**src/rtl/lcd_host_seq_pkg.sv**
```systemverilog
// ----------------------------------------------------------------------------
// lcd_pkg
//   Shared definitions for the LCD host sequencer: controller command codes,
//   image geometry, datapath widths, the sequencer FSM encoding and the
//   checksum helper.
// ----------------------------------------------------------------------------
package lcd_pkg;

  // Controller command codes
  localparam logic [2:0] CMD_WRITE    = 3'd0;
  localparam logic [2:0] CMD_UP       = 3'd1;
  localparam logic [2:0] CMD_DOWN     = 3'd2;
  localparam logic [2:0] CMD_LEFT     = 3'd3;
  localparam logic [2:0] CMD_RIGHT    = 3'd4;
  localparam logic [2:0] CMD_AVERAGE  = 3'd5;
  localparam logic [2:0] CMD_MIRROR_X = 3'd6;
  localparam logic [2:0] CMD_MIRROR_Y = 3'd7;

  // Image geometry: 8x8 pixels, one byte each
  localparam int IMG_W      = 8;
  localparam int IMG_H      = 8;
  localparam int IMG_PIXELS = IMG_W * IMG_H;
  localparam int ADDR_W     = $clog2(IMG_PIXELS);

  // Datapath widths
  localparam int CMD_W  = 3;
  localparam int DATA_W = 8;
  localparam int CHK_W  = 14;
  localparam int TMO_W  = 10;

  typedef enum logic [2:0] {
    ST_IDLE,
    ST_WAIT_RDY,
    ST_ISSUE,
    ST_GUARD,
    ST_WAIT_BUSY,
    ST_CAPTURE,
    ST_FIN
  } state_e;

  // Running checksum: byte added into a CHK_W-bit accumulator, wrapping.
  function automatic logic [CHK_W-1:0] chk_add(input logic [CHK_W-1:0] acc,
                                               input logic [DATA_W-1:0] data);
    return acc + CHK_W'(data);
  endfunction

endpackage

```
**src/rtl/lcd_host_seq_if.sv**
```systemverilog
// ----------------------------------------------------------------------------
// lcd_host_seq_if
//   Host <-> LCD controller signals: the command handshake and the IRB
//   image-write port.
//   master : host side   (drives cmd/cmd_valid, receives busy/done/IRB_*)
//   slave  : controller  (the reverse)
// ----------------------------------------------------------------------------
interface lcd_host_seq_if;
  import lcd_pkg::*;

  logic [CMD_W-1:0]  cmd;        // command code
  logic              cmd_valid;  // one-cycle command strobe
  logic              busy;       // controller busy
  logic              done;       // controller finished writing the image
  logic              IRB_RW;     // IRB write strobe, active low
  logic [DATA_W-1:0] IRB_D;      // IRB write data
  logic [ADDR_W-1:0] IRB_A;      // IRB write address

  modport master (
    output cmd, cmd_valid,
    input  busy, done, IRB_RW, IRB_D, IRB_A
  );

  modport slave (
    input  cmd, cmd_valid,
    output busy, done, IRB_RW, IRB_D, IRB_A
  );

endinterface

```
**src/rtl/lcd_cmd_fifo.sv**
```systemverilog
// ----------------------------------------------------------------------------
// lcd_cmd_fifo
//   Synchronous FIFO of 3-bit command codes, DEPTH entries (power of 2).
//   Pushes while full and pops while empty are ignored. The head entry is
//   presented combinationally on dout_o.
//   Ports:
//     clk, rst          clock, asynchronous active-high reset
//     push_i, din_i     write request and data
//     pop_i, dout_o     read request and head-of-queue data
//     full_o, empty_o   status
//     count_o           current occupancy, 0..DEPTH
// ----------------------------------------------------------------------------
module lcd_cmd_fifo #(
  parameter int DEPTH = 16
) (
  input  logic                   clk,
  input  logic                   rst,
  input  logic                   push_i,
  input  logic [2:0]             din_i,
  input  logic                   pop_i,
  output logic [2:0]             dout_o,
  output logic                   full_o,
  output logic                   empty_o,
  output logic [$clog2(DEPTH):0] count_o
);

  localparam int AW = $clog2(DEPTH);
  localparam int CW = AW + 1;

  logic [2:0]    mem [DEPTH];
  logic [AW-1:0] wr_ptr_q, wr_ptr_d;
  logic [AW-1:0] rd_ptr_q, rd_ptr_d;
  logic [CW-1:0] count_q, count_d;
  logic          push_ok, pop_ok;

  assign full_o  = (count_q == CW'(DEPTH));
  assign empty_o = (count_q == '0);
  assign count_o = count_q;
  assign dout_o  = mem[rd_ptr_q];

  assign push_ok = push_i && !full_o;
  assign pop_ok  = pop_i  && !empty_o;

  // Pointers wrap naturally because DEPTH is a power of 2.
  always_comb begin
    wr_ptr_d = wr_ptr_q + AW'(push_ok);
    rd_ptr_d = rd_ptr_q + AW'(pop_ok);
    count_d  = count_q + CW'(push_ok) - CW'(pop_ok);
  end

  // NOTE: sequential state uses non-blocking assignments so every register
  // samples the pre-edge values, independent of statement order.
  always_ff @(posedge clk or posedge rst) begin
    if (rst) begin
      wr_ptr_q <= '0;
      rd_ptr_q <= '0;
      count_q  <= '0;
    end else begin
      wr_ptr_q <= wr_ptr_d;
      rd_ptr_q <= rd_ptr_d;
      count_q  <= count_d;
    end
  end

  // NOTE: storage is deliberately left out of reset; the pointers and count
  // define which entries are valid, so clearing the array buys nothing.
  always_ff @(posedge clk) begin
    if (push_ok) mem[wr_ptr_q] <= din_i;
  end

endmodule

```
**src/rtl/lcd_host_seq.sv**
```systemverilog
// ----------------------------------------------------------------------------
// lcd_host_seq
//   Host-side initiator for the LCD controller. Buffers a command script,
//   issues it over the cmd/cmd_valid/busy handshake (auto-appending a final
//   write), then captures the 64-byte image written over IRB into a local
//   frame buffer while accumulating a checksum.
//   Ports:
//     clk, reset            clock, asynchronous active-high reset
//     q_wr, q_cmd           push a command code into the script queue
//     start                 one-cycle pulse, begins issuing (IDLE only)
//     bus (master)          cmd/cmd_valid/busy/done and IRB write port
//     rd_addr, rd_data      frame buffer read, registered, 1-cycle latency
//     frame_valid           image fully captured (held until reset)
//     checksum              sum of captured IRB bytes, mod 2^14
//     q_full                script queue full
//     error                 sticky: queue overflow, timeout, stray IRB write
// ----------------------------------------------------------------------------
module lcd_host_seq
  import lcd_pkg::*;
#(
  parameter int QDEPTH  = 16,
  parameter int TIMEOUT = 1023
) (
  input  logic               clk,
  input  logic               reset,
  input  logic               q_wr,
  input  logic [CMD_W-1:0]   q_cmd,
  input  logic               start,
  lcd_host_seq_if.master     bus,
  input  logic [ADDR_W-1:0]  rd_addr,
  output logic [DATA_W-1:0]  rd_data,
  output logic               frame_valid,
  output logic [CHK_W-1:0]   checksum,
  output logic               q_full,
  output logic               error
);

  localparam int QCW = $clog2(QDEPTH) + 1;

  state_e            state_q, state_d;
  logic [CMD_W-1:0]  cmd_q, cmd_d;
  logic [TMO_W-1:0]  tmo_q, tmo_d;
  logic [CHK_W-1:0]  chk_q, chk_d;
  logic              err_q, err_d;
  logic [DATA_W-1:0] rd_data_q;

  logic              fifo_pop;
  logic [CMD_W-1:0]  fifo_head;
  logic              fifo_full, fifo_empty;
  logic [QCW-1:0]    fifo_count;

  logic              irb_wr;
  logic              tmo_hit;
  logic              fb_we;
  logic [DATA_W-1:0] fb_mem [IMG_PIXELS];

  lcd_cmd_fifo #(.DEPTH(QDEPTH)) u_fifo (
    .clk     (clk),
    .rst     (reset),
    .push_i  (q_wr),
    .din_i   (q_cmd),
    .pop_i   (fifo_pop),
    .dout_o  (fifo_head),
    .full_o  (fifo_full),
    .empty_o (fifo_empty),
    .count_o (fifo_count)
  );

  assign irb_wr  = !bus.IRB_RW;
  assign tmo_hit = (tmo_q == TMO_W'(TIMEOUT));

  // ---------------------------------------------------------------------------
  // Next-state and datapath logic
  // ---------------------------------------------------------------------------
  // NOTE: every signal written here gets a default first, so no path through
  // the case statement can leave one unassigned and infer a latch.
  always_comb begin
    state_d  = state_q;
    cmd_d    = cmd_q;
    tmo_d    = tmo_q;
    chk_d    = chk_q;
    err_d    = err_q;
    fifo_pop = 1'b0;
    fb_we    = 1'b0;

    // Overflowing push: the FIFO drops the entry, we flag it.
    if (q_wr && fifo_full) err_d = 1'b1;

    // The controller must only write the image while we are capturing.
    if (irb_wr && (state_q != ST_CAPTURE)) err_d = 1'b1;

    unique case (state_q)
      ST_IDLE: begin
        if (start) state_d = ST_WAIT_RDY;
      end

      // Also absorbs the controller's initial image load after reset.
      ST_WAIT_RDY: begin
        if (!bus.busy) begin
          if (!fifo_empty) begin
            cmd_d    = fifo_head;
            fifo_pop = 1'b1;
          end else begin
            cmd_d = CMD_WRITE;
          end
          state_d = ST_ISSUE;
        end
      end

      ST_ISSUE: begin
        tmo_d   = '0;
        state_d = (cmd_q == CMD_WRITE) ? ST_CAPTURE : ST_GUARD;
      end

      // The controller raises busy one cycle after sampling cmd_valid, so
      // busy is not trusted here.
      ST_GUARD: begin
        state_d = ST_WAIT_BUSY;
      end

      ST_WAIT_BUSY: begin
        if (!bus.busy) begin
          state_d = ST_WAIT_RDY;
        end else if (tmo_hit) begin
          err_d   = 1'b1;
          state_d = ST_FIN;
        end else if (tmo_q != '1) begin
          tmo_d = tmo_q + 1'b1;
        end
      end

      // A write in the same cycle as done is still captured.
      ST_CAPTURE: begin
        if (irb_wr) begin
          fb_we = 1'b1;
          chk_d = chk_add(chk_q, bus.IRB_D);
        end
        if (bus.done) begin
          state_d = ST_FIN;
        end else if (tmo_hit) begin
          err_d   = 1'b1;
          state_d = ST_FIN;
        end else if (tmo_q != '1) begin
          tmo_d = tmo_q + 1'b1;
        end
      end

      ST_FIN: begin
        state_d = ST_FIN;
      end

      default: begin
        state_d = ST_IDLE;
      end
    endcase
  end

  // ---------------------------------------------------------------------------
  // State registers
  // ---------------------------------------------------------------------------
  always_ff @(posedge clk or posedge reset) begin
    if (reset) begin
      state_q <= ST_IDLE;
      cmd_q   <= CMD_WRITE;
      tmo_q   <= '0;
      chk_q   <= '0;
      err_q   <= 1'b0;
    end else begin
      state_q <= state_d;
      cmd_q   <= cmd_d;
      tmo_q   <= tmo_d;
      chk_q   <= chk_d;
      err_q   <= err_d;
    end
  end

  // ---------------------------------------------------------------------------
  // Frame buffer: captured image survives reset; read port is registered.
  // ---------------------------------------------------------------------------
  always_ff @(posedge clk) begin
    if (fb_we) fb_mem[bus.IRB_A] <= bus.IRB_D;
  end

  always_ff @(posedge clk or posedge reset) begin
    if (reset) rd_data_q <= '0;
    else       rd_data_q <= fb_mem[rd_addr];
  end

  // ---------------------------------------------------------------------------
  // Outputs
  // ---------------------------------------------------------------------------
  // cmd_valid decodes a registered state, so it is a clean single-cycle pulse
  // and ISSUE is only reached from WAIT_RDY after busy was seen low.
  assign bus.cmd       = cmd_q;
  assign bus.cmd_valid = (state_q == ST_ISSUE);
  assign rd_data       = rd_data_q;
  assign frame_valid   = (state_q == ST_FIN);
  assign checksum      = chk_q;
  assign error         = err_q;
  // Full is reported from the occupancy count; overflow detection above uses
  // the FIFO's own full flag, which is the same condition.
  assign q_full        = (fifo_count == QCW'(QDEPTH));

endmodule

```
**src/flat_wrapper.sv**
```systemverilog
// flat-port wrapper written by rule: the top's interface ports become plain ports
module lcd_host_seq_flat import lcd_pkg::*;
#(
  parameter int QDEPTH  = 16,
  parameter int TIMEOUT = 1023
)
  (clk, reset, q_wr, q_cmd, start, rd_addr, rd_data, frame_valid, checksum, q_full, error, bus_cmd, bus_cmd_valid, bus_busy, bus_done, bus_IRB_RW, bus_IRB_D, bus_IRB_A);
  lcd_host_seq_if bus_i ();
  input  logic clk;
  input  logic reset;
  input  logic q_wr;
  input  logic [CMD_W-1:0] q_cmd;
  input  logic start;
  input  logic [ADDR_W-1:0] rd_addr;
  output logic [DATA_W-1:0] rd_data;
  output logic frame_valid;
  output logic [CHK_W-1:0] checksum;
  output logic q_full;
  output logic error;
  output wire logic [$bits(bus_i.cmd)-1:0] bus_cmd;
  output wire logic [$bits(bus_i.cmd_valid)-1:0] bus_cmd_valid;
  input wire logic [$bits(bus_i.busy)-1:0] bus_busy;
  input wire logic [$bits(bus_i.done)-1:0] bus_done;
  input wire logic [$bits(bus_i.IRB_RW)-1:0] bus_IRB_RW;
  input wire logic [$bits(bus_i.IRB_D)-1:0] bus_IRB_D;
  input wire logic [$bits(bus_i.IRB_A)-1:0] bus_IRB_A;
  assign bus_cmd = bus_i.cmd;
  assign bus_cmd_valid = bus_i.cmd_valid;
  assign bus_i.busy = bus_busy;
  assign bus_i.done = bus_done;
  assign bus_i.IRB_RW = bus_IRB_RW;
  assign bus_i.IRB_D = bus_IRB_D;
  assign bus_i.IRB_A = bus_IRB_A;
  lcd_host_seq #(.QDEPTH(QDEPTH), .TIMEOUT(TIMEOUT)) u_core (.clk(clk), .reset(reset), .q_wr(q_wr), .q_cmd(q_cmd), .start(start), .bus(bus_i), .rd_addr(rd_addr), .rd_data(rd_data), .frame_valid(frame_valid), .checksum(checksum), .q_full(q_full), .error(error));
endmodule
```
**config.mk**
```make
export PLATFORM = ihp-sg13g2
export DESIGN_NAME = lcd_host_seq_flat
export DESIGN_NICKNAME = d
export VERILOG_FILES = /design/src/rtl/lcd_host_seq_pkg.sv /design/src/rtl/lcd_host_seq_if.sv /design/src/rtl/lcd_cmd_fifo.sv /design/src/rtl/lcd_host_seq.sv /design/src/flat_wrapper.sv
export SDC_FILE = /design/constraint.sdc
export NUM_CORES = 1
export LEC_CHECK = 0
export BUFFER_PORTS_ARGS = -buffer_cell sg13g2_buf_2
export CORE_MARGIN = 20
export CORE_UTILIZATION = 63
export CTS_BUF_LIST = sg13g2_buf_4 sg13g2_buf_8
export DETAILED_ROUTE_END_ITERATION = 6
export PLACE_DENSITY = 0.94
export SKIP_CTS_REPAIR_TIMING = 1
export SLEW_MARGIN = 20
export SYNTH_ARGS = -nofsm -noshare
export SYNTH_HDL_FRONTEND = slang
export SYNTH_SLANG_ARGS = --single-unit
```
**constraint.sdc**
```tcl
create_clock -name clk -period 2.3 [get_ports clk]
set_clock_uncertainty 0.1 [all_clocks]
set_input_delay 0.46 -clock clk [delete_from_list [all_inputs] [get_ports clk]]
set_output_delay 0.46 -clock clk [all_outputs]
set_load 0.01 [all_outputs]
```
* Word-level counts from Yosys, hierarchy flattened *
Memory sizes are Yosys's and may differ from the RTL's. A register that Yosys moved wholly into a read port is not among the register bits.
Cells that the tools add are included.
W data, S select, Z words.

storage, ports and cells
  register bits after elaboration = 44
  memory bits (writable) = 560
  output and inout port bits = 29
  memories = 2

operators by class
  add/sub/neg operators = 6
  equality and inequality tests = 14
  multiplexer cells = 28
  bitwise logic cells = 2
  reduce and logical (&&, ||, !) cells = 15

memories
  name               words  bits a word  rd ports  clocked after memory_dff  wr ports  RTL line            text
  u_core.fb_mem      64     8            1         1                         1         lcd_host_seq.sv:55  logic [DATA_W-1:0] fb_mem [IMG_PIXELS];
  u_core.u_fifo.mem  16     3            1         0                         1         lcd_cmd_fifo.sv:30  logic [2:0] mem [DEPTH];

operator list
  operator                 number
  $mux W10                 4
  $pmux W10 S3             1
  $mux W3                  7
  $pmux W3 S7              1
  $add A14 B8 Y14          1
  $mux W1                  14
  $add A10 B1 Y10 const B  1
  $eq A10 B10 Y1 const B   1
  $ne A10 B10 Y1 const B   1
  $eq A3 B3 Y1 const B     3
  $add A4 B1 Y4            2
  $ne A2 B2 Y1 const B     4
  $eq A3 B2 Y1 const B     2
  $logic_not A3 Y1         2
  $reduce_and A2 Y1        3
  $add A5 B1 Y5            1
  $eq A5 B5 Y1 const B     1
  $logic_not A5 Y1         1
  $sub A5 B1 Y5            1
  $logic_and A1 B1 Y1      4
  $eq A3 B1 Y1 const B     1
  $logic_not A1 Y1         3
  $ne A3 B3 Y1 const B     1
  $reduce_and A3 Y1        1
  3 further kinds          4

* Longest topological paths before layout *
Gate-level depths: netlist of the first run.

  word-level depth = 7
  gate-level depth with buffers = 11
  gate-level depth less buffers = 6

* Modules after synthesis *
From an unflattened synthesis of the first run, not the netlist that was laid out.

second synthesis, totals
  cells, all modules = 2013
  area total of the unflattened synthesis = 53517.3 um2

by module, submodules not included
  module        instances  cells an instance  area each (um2)  seq. area each (um2)
  lcd_host_seq  1          1780               47834.7          26992.8
  lcd_cmd_fifo  1          233                5682.6           2988.3

* Worst setup path after synthesis of the first run *
No wires, ideal clock.

  path kind = input to register
  from = input rd_addr[2]
  to = register u_core.rd_data_q[6] (netlist: u_core.rd_data[6]) (read register of u_core.fb_mem)
  setup time = 0.124 ns
  arrival = 1.581 ns
  required time = 2.076 ns
  slack = 0.495 ns
  cell stages on the path = 6
  buffers on the path = 3
  cell sequence = buf_1 -> buf_2 -> buf_2 -> mux4_1 -> mux4_1 -> mux4_1

RTL lines
  item                RTL line            text
  start: declaration  flat_wrapper.sv:14  input logic [ADDR_W-1:0] rd_addr;
  end: declaration    lcd_host_seq.sv:45  logic [DATA_W-1:0] rd_data_q;

* Worst setup path after layout of the first run *
  from = register u_core.state_q[2]
  to = memory u_core.fb_mem[62][7]

on the way
  longest elaborated chain between the ends = 4

ends and longest elaborated chain
  item                           RTL line             text
  start: declaration             lcd_host_seq.sv:40   state_e state_q, state_d;
  start signal: assignment       lcd_host_seq.sv:169  state_q <= state_d;
  $eq A3 B3 Y1                   lcd_host_seq.sv:92   unique case (state_q)
  $mux W1                        lcd_host_seq.sv:92
  $mux W1                        lcd_host_seq.sv:181  if (fb_we) fb_mem[bus.IRB_A] <= bus.IRB_D;
  $mux W1 (not written as such)  lcd_host_seq.sv:181
  end: declaration               lcd_host_seq.sv:55

No other way between the ends.

==> key figures, run 1 <==
STA
  – Minimum hold slack: just under 200 ps
  – Final setup viols: 0
  – Slew HR: between 80% and 90%
  – Setup TNS: 0 ps
  – Fmax: between 400 and 500 MHz
  – RSZ-0062 raised after global routing: false
  – Final Max Tran Viols: 0
  – Worst Max-Slew Pin Slew: around 400 ps
  – Period minus WS final: between 2000 and 2500 ps
  – Max-fanout violation count: 1
  – Final hold vios: 0
  – Period utilization: between 90% and 100%

Final layout
  – Finished Cell Area: between 50000 and 60000 sq um
  – Area Growth Syn to Fin: 12.1%
  – Finished Core Util: a little under three quarters
  – Share of layout cells above drive strength 1: 8.24%
  – N_diodes: 0
  – Nets: around 2.8k

Global route
  – Grt Metal3 use: ~17%
  – Vias in the first global route: roughly 19k
  – Busiest grt layer: Metal2
  – Routing usage on Metal4: less than 1%
  – Metal2 Usage GRT: a little over 30%
  – GRT Residual Overflow: 0
  – Total global-route track usage: a little under an eighth
  – Initial antenna violation count: 0
  – Largest net degree at the start of global routing: 17
  – First-pass GRT wire length: 151 mm

Setup path
  – Worst path slowest cell: nand2_1
  – R2R setup slack: 180 ps
  – Largest stage delay on the critical path: 340 ps
  – CP Data Required Time: roughly 2400 ps
  – Critical Path Most Common Cell: buf_1
  – Crit end category: flip-flop
  – WP data arrival: between 2000 and 2500 ps
  – Worst r2r path cells: 9
  – Worst Setup Path Type: reg2reg
  – Reg2reg end: u_core.fb_mem[62][7]
  – CP Launch Type: flip-flop
  – RR Startpoint: u_core.state_q[2]
  – Crit-path max FO: 8
  – Worst path cell trace: nand3b_1 > nor2_1 > buf_1 > buf_1 > and4_1 > nand2_1 > buf_1 > nand2_1 > o21ai_1

Drt
  – Via count: between 15k and 20k
  – Antenna Violating Nets Remaining: 0
  – TritonRoute pass-1 iters: 5
  – Vias per cell: between 6 and 7
  – Metal2 WL: 54.3 mm
  – Routed Wire Length: between 100 and 150 mm
  – Residual DRC count: 0
  – Drt wl/cell: about 37 um
  – Routed wl Metal4: around 5.8 mm
  – Initial DRC Count: 1342
  – Metal3 wire length: approximately 40 mm

Worst hold path
  – Hold path start: u_core.checksum[13]
  – Sink of the worst hold path: u_core.checksum[13]
  – Worst hold path type: reg2reg
  – Hold depth: 1

Logic synthesis
  – Avg Inst Size Synth: around 26 sq um
  – Register area share after synthesis: between 50% and 60%
  – FF+latch count, synth: between 600 and 700
  – Yosys warns: 1
  – Synth Instances: between 2k and 2.5k
  – Post-Syn Area: around 53000 sq um
  – Count of cell types in the netlist: 34
  – Commonest register cell after synthesis: dfrbpq_1

Clock network
  – Reg clk slew, reported paths: 30 ps
  – Cts bufs inserted: between 90 and 100
  – CTS max path bufs: 3
  – CTS Sinks: slightly above 600
  – Worst-Skew Late Latency: around 350 ps
  – H-tree Lvls: 4
  – CTS Root Cell: buf_8
  – TritonCTS clock tree: built

Floorplan
  – Die Height: ~330 um
  – Num tapcells: 0
  – Core Region: between 80000 and 90000 sq um
  – Die X: 330 um
  – Die Area: ~110000 sq um
  – Row cnt: between 70 and 80
  – # IOs: 59
  – Initial Utilization: between 60% and 70%

Placement
  – Port Buf Inserts: 58
  – Gpl congestion: 0.491
  – Area post-placement: 57200 sq um
  – DP Wirelength: just over 70 mm

Power
  – Pwr per Cell Area: around 430 nW/um^2
  – Tot Pwr: approximately 26 mW
  – VDD IR-drop max: 7.53 mV
  – Static Leak: between 1500 and 2000 nW

Status
  – Failing checks: max-fanout violations
  – Status: finished, violations left

Flow run
  – Max-cap violations: 0
==> metal layers <==
layer / part of all wire, % / vias to the layer above
Metal1: - / 8806
Metal2: 54 / 8976
Metal3: 40 / 756
Metal4: 5.7 / 22
Metal5: 0.27 / -
==> registers in the layout, indices dropped and copies added, names as in the netlist <==
name                    flops
u_core.bus.cmd              3
u_core.checksum            14
u_core.error                1
u_core.fb_mem             512
u_core.rd_data              8
u_core.state_q              3
u_core.tmo_q               10
u_core.u_fifo.count_o       5
u_core.u_fifo.mem          48
u_core.u_fifo.rd_ptr_q      4
u_core.u_fifo.wr_ptr_q      4
==> metrics by stage <==
stage,std cells,setup WS [ps]
after floorplan,2584,495
after global placement,2634,315
after detailed placement,2634,282
after CTS,2732,227
after global routing,2732,64.0
final,2732,184
==> worst max-delay path by stage <==
stage,depth (start not counted),end,start
final,9,u_core.fb_mem[62][7],u_core.state_q[2]
after global placement,8,u_core.rd_data[2],rd_addr[2]
after detailed placement,9,u_core.fb_mem[15][7],bus_IRB_RW
after CTS,7,u_core.fb_mem[19][2],u_core.state_q[2]
after floorplan,6,u_core.rd_data[6],rd_addr[2]
after global routing,7,u_core.fb_mem[22][5],u_core.state_q[2]
==> layout by cell type, fill, tap and decap left out, drive strengths merged <==
cell / instances
a22oi: 19
and4: 7
a221oi: 7
a21o: 5
and3: 6
nor2: 55
nand3b: 7
nand2: 94
mux2: 564
nand2b: 16
nand4: 6
mux4: 168
buf: 410
dfrbpq: 612
nand3: 21
xnor2: 23
nor3: 12
and2: 19
inv: 12
a21oi: 28
tiehi: 560
or2: 6
nor4: 4
or4: 2
xor2: 7
o21ai: 37
nor2b: 25
==> layout make-up <==
class	count	area [sq um]
clock buffers	97	2290
clock inverters	1	10.9
inverters	11	59.9
multi-input cells	1138	20400
tie cells	560	4060
fillers	3057	23800
repair buffers	313	2670
flip-flops and latches	612	30000
==> kinds of logic (layout without fill, tap and decap cells) <==
group                     after synthesis  after routing  share of synthesized area (%)
AOI/OAI and AO/OA                      96             96                           1.81
xor gates and xnor gates               30             30                          0.820
buffers and inverters                 274            422                           4.99
DFF                                   612            612                           56.5
muxes                                 732            732                           31.3
other                                   1            560                         0.0137
and+or+nand+nor                       280            280                           4.54
==> Yosys cell counts, types with 21 or more instances <==
cell | number | area, sq um
dfrbpq_1 | 612 | 30000
buf_4 | 51 | 740
nor2_1 | 54 | 392
xnor2_1 | 23 | 334
nand3_1 | 21 | 191
nand2_1 | 94 | 682
buf_2 | 71 | 644
buf_1 | 130 | 943
o21ai_1 | 37 | 336
mux2_1 | 564 | 10200
nor2b_1 | 24 | 218
mux4_1 | 168 | 6400
a21oi_1 | 28 | 254
==> report_power, final <==
group | internal, mW | switching [mW]
combinational | 1.68 | 1.36
sequential | 16.2 | 0.657
clock | 3.11 | 2.61
==> critical path: cells and delay by family (launching register included) <==
family	cells	cell delay, ps
DFF	1	260
and+or+nand+nor	5	1090
AOI/OAI and AO/OA	1	50
buffers and inverters	3	490
Note: power is estimated with default switching activity, not from simulation.
==> run 2, diff against run 1 <==
Settings changed: SETUP_SLACK_MARGIN set to 0.4.
==> key figures, run 2 (synthesis gave the netlist of run 1 again) <==
Status
  – Status: finished, violations left
  – Failing checks: max-fanout violations

Clock network
  – TritonCTS clock tree: built
  – Worst-Skew Late Latency: 350 ps
  – CTS Root Cell: buf_8
  – H-tree Lvls: 4
  – CTS Sinks: between 600 and 700
  – CTS max path bufs: 3
  – Cts bufs inserted: 94
  – Reg clk slew, reported paths: 30 ps

Floorplan
  – # IOs: slightly below 60
  – Row cnt: 76
  – Initial Utilization: 63.7%
  – Num tapcells: 0
  – Die Area: about 110000 sq um
  – Die X: 330 um
  – Die Height: around 330 um
  – Core Region: roughly 83000 sq um

Power
  – Pwr per Cell Area: 430 nW/um^2
  – VDD IR-drop max: ~7.5 mV
  – Static Leak: 1930 nW

Global route
  – Vias in the first global route: roughly 19k
  – Initial antenna violation count: 0
  – GRT Residual Overflow: 0
  – Largest net degree at the start of global routing: 17
  – First-pass GRT wire length: approximately 150 mm
  – Total global-route track usage: about an eighth

Drt
  – Metal2 WL: between 50 and 60 mm
  – Routed Wire Length: 101 mm
  – Drt wl/cell: approximately 37 um
  – Antenna Violating Nets Remaining: 0
  – Routed wl Metal4: between 6 and 7 mm
  – Metal3 wire length: about 41 mm
  – Via count: between 15k and 20k
  – Initial DRC Count: 1250
  – Residual DRC count: 0
  – TritonRoute pass-1 iters: 5
  – Vias per cell: 6.80

Placement
  – Gpl congestion: approximately 0.49
  – Port Buf Inserts: 58
  – DP Wirelength: slightly above 70 mm

Setup path
  – CP Data Required Time: around 2400 ps
  – R2R setup slack: ~450 ps
  – Worst r2r path cells: 9
  – WP data arrival: ~2000 ps
  – CP Launch Type: flip-flop
  – Reg2reg end: u_core.fb_mem[58][4]
  – Crit end category: flip-flop
  – Worst Setup Path Type: reg2reg
  – Crit-path max FO: 7
  – RR Startpoint: u_core.state_q[2]

STA
  – Final Max Tran Viols: 0
  – Final setup viols: 0
  – Setup TNS: 0 ps
  – Worst Max-Slew Pin Slew: roughly 370 ps
  – Period utilization: 80.3%
  – Slew HR: 85.3%
  – Fmax: around 540 MHz
  – RSZ-0062 raised after global routing: true
  – Max-fanout violation count: 1
  – Final hold vios: 0
  – Period minus WS final: roughly 1800 ps

Final layout
  – Most common cell after layout, fill and taps aside: dfrbpq_1
  – Max reg flops: between 500 and 600
  – Area Growth Syn to Fin: 12.4%
  – Share of layout cells above drive strength 1: ~9.0%
  – Nets: about 2.8k
  – Most frequent cells in the layout: dfrbpq_1 (612), mux2_1 (564), tiehi (560), buf_1 (184), mux4_1 (168)
  – Largest Register: u_core.fb_mem
  – Finished Core Util: between 70% and 80%
  – N_diodes: 0

Worst hold path
  – Hold path start: u_core.checksum[13]
  – Sink of the worst hold path: u_core.checksum[13]
  – Hold depth: 1
  – Worst hold path type: reg2reg

Flow run
  – Max-cap violations: 0
==> run 2: cell count changes in the layout (fill, tap and decap cells not counted), moves of 2 or more <==
| cell | delta |
|---|---|
| buf_1 | -6 |
| buf_2 | +9 |
| buf_4 | +5 |
| nand2_1 | -2 |
| nand2_2 | +2 |
| nor2b_1 | -3 |
| nor2b_2 | +3 |
==> run 2: final cells by class <==
class                      instances  area, sq um
inverter                          11         59.9
fill                            3036        23600
tie                              560         4060
clock buffer                      97         2290
clock inverter                     1         10.9
sequential                       612        30000
timing repair buffer             322         2810
multi-input combinational       1138        20500
==> run 2: per-layer routing <==
metal / share of wire, % / GRT usage (%) / vias up
Metal1: - / - / 8830
Metal2: 54 / 31.2 / 9047
Metal3: 40 / 17.2 / 764
Metal4: 6.2 / 0.861 / 10
Metal5: 0.070 / 0 / -
==> run 2: report_power, final <==
group	switching [mW]	total, mW	internal [mW]
clock	2.62	5.73	3.11
combinational	1.37	3.06	1.69
sequential	0.655	16.9	16.2
total	4.64	25.7	21.0
==> run 2: per-stage QoR <==
step | hold WS [ps] | cell area, sq um | total power [mW] | setup WS, ps | instances
final | 192 | 59700 | 25.7 | 452 | 2741
after global placement | 168 | 57200 | 19.8 | 315 | 2634
after detailed placement | 185 | 57200 | 20.0 | 282 | 2634
after floorplan | 160 | 57100 | 19.3 | 495 | 2584
after global routing | 169 | 59700 | 26.3 | 362 | 2741
after CTS | 183 | 59500 | 25.6 | 227 | 2732
==> run 2: how the worst max path moves through the flow <==
stage                            startpoint                   end  slack, ps  depth (start not counted)
final                     u_core.state_q[2]  u_core.fb_mem[58][4]        450                          9
after global routing      u_core.state_q[2]   u_core.fb_mem[4][4]        360                          9
after global placement           rd_addr[2]     u_core.rd_data[2]        310                          8
after detailed placement         bus_IRB_RW  u_core.fb_mem[15][7]        280                          9
after floorplan                  rd_addr[2]     u_core.rd_data[6]        490                          6
after CTS                 u_core.state_q[2]  u_core.fb_mem[19][2]        230                          7
==> run 2: worst max-delay path, stage by stage (launching register included) <==
cell,delay (ps)
dfrbpq_1,250
nand3b_1,120
buf_4,110
nor2_1,100
buf_1,150
buf_1,160
and4_2,260
nand2_1,150
buf_4,170
mux2_1,150
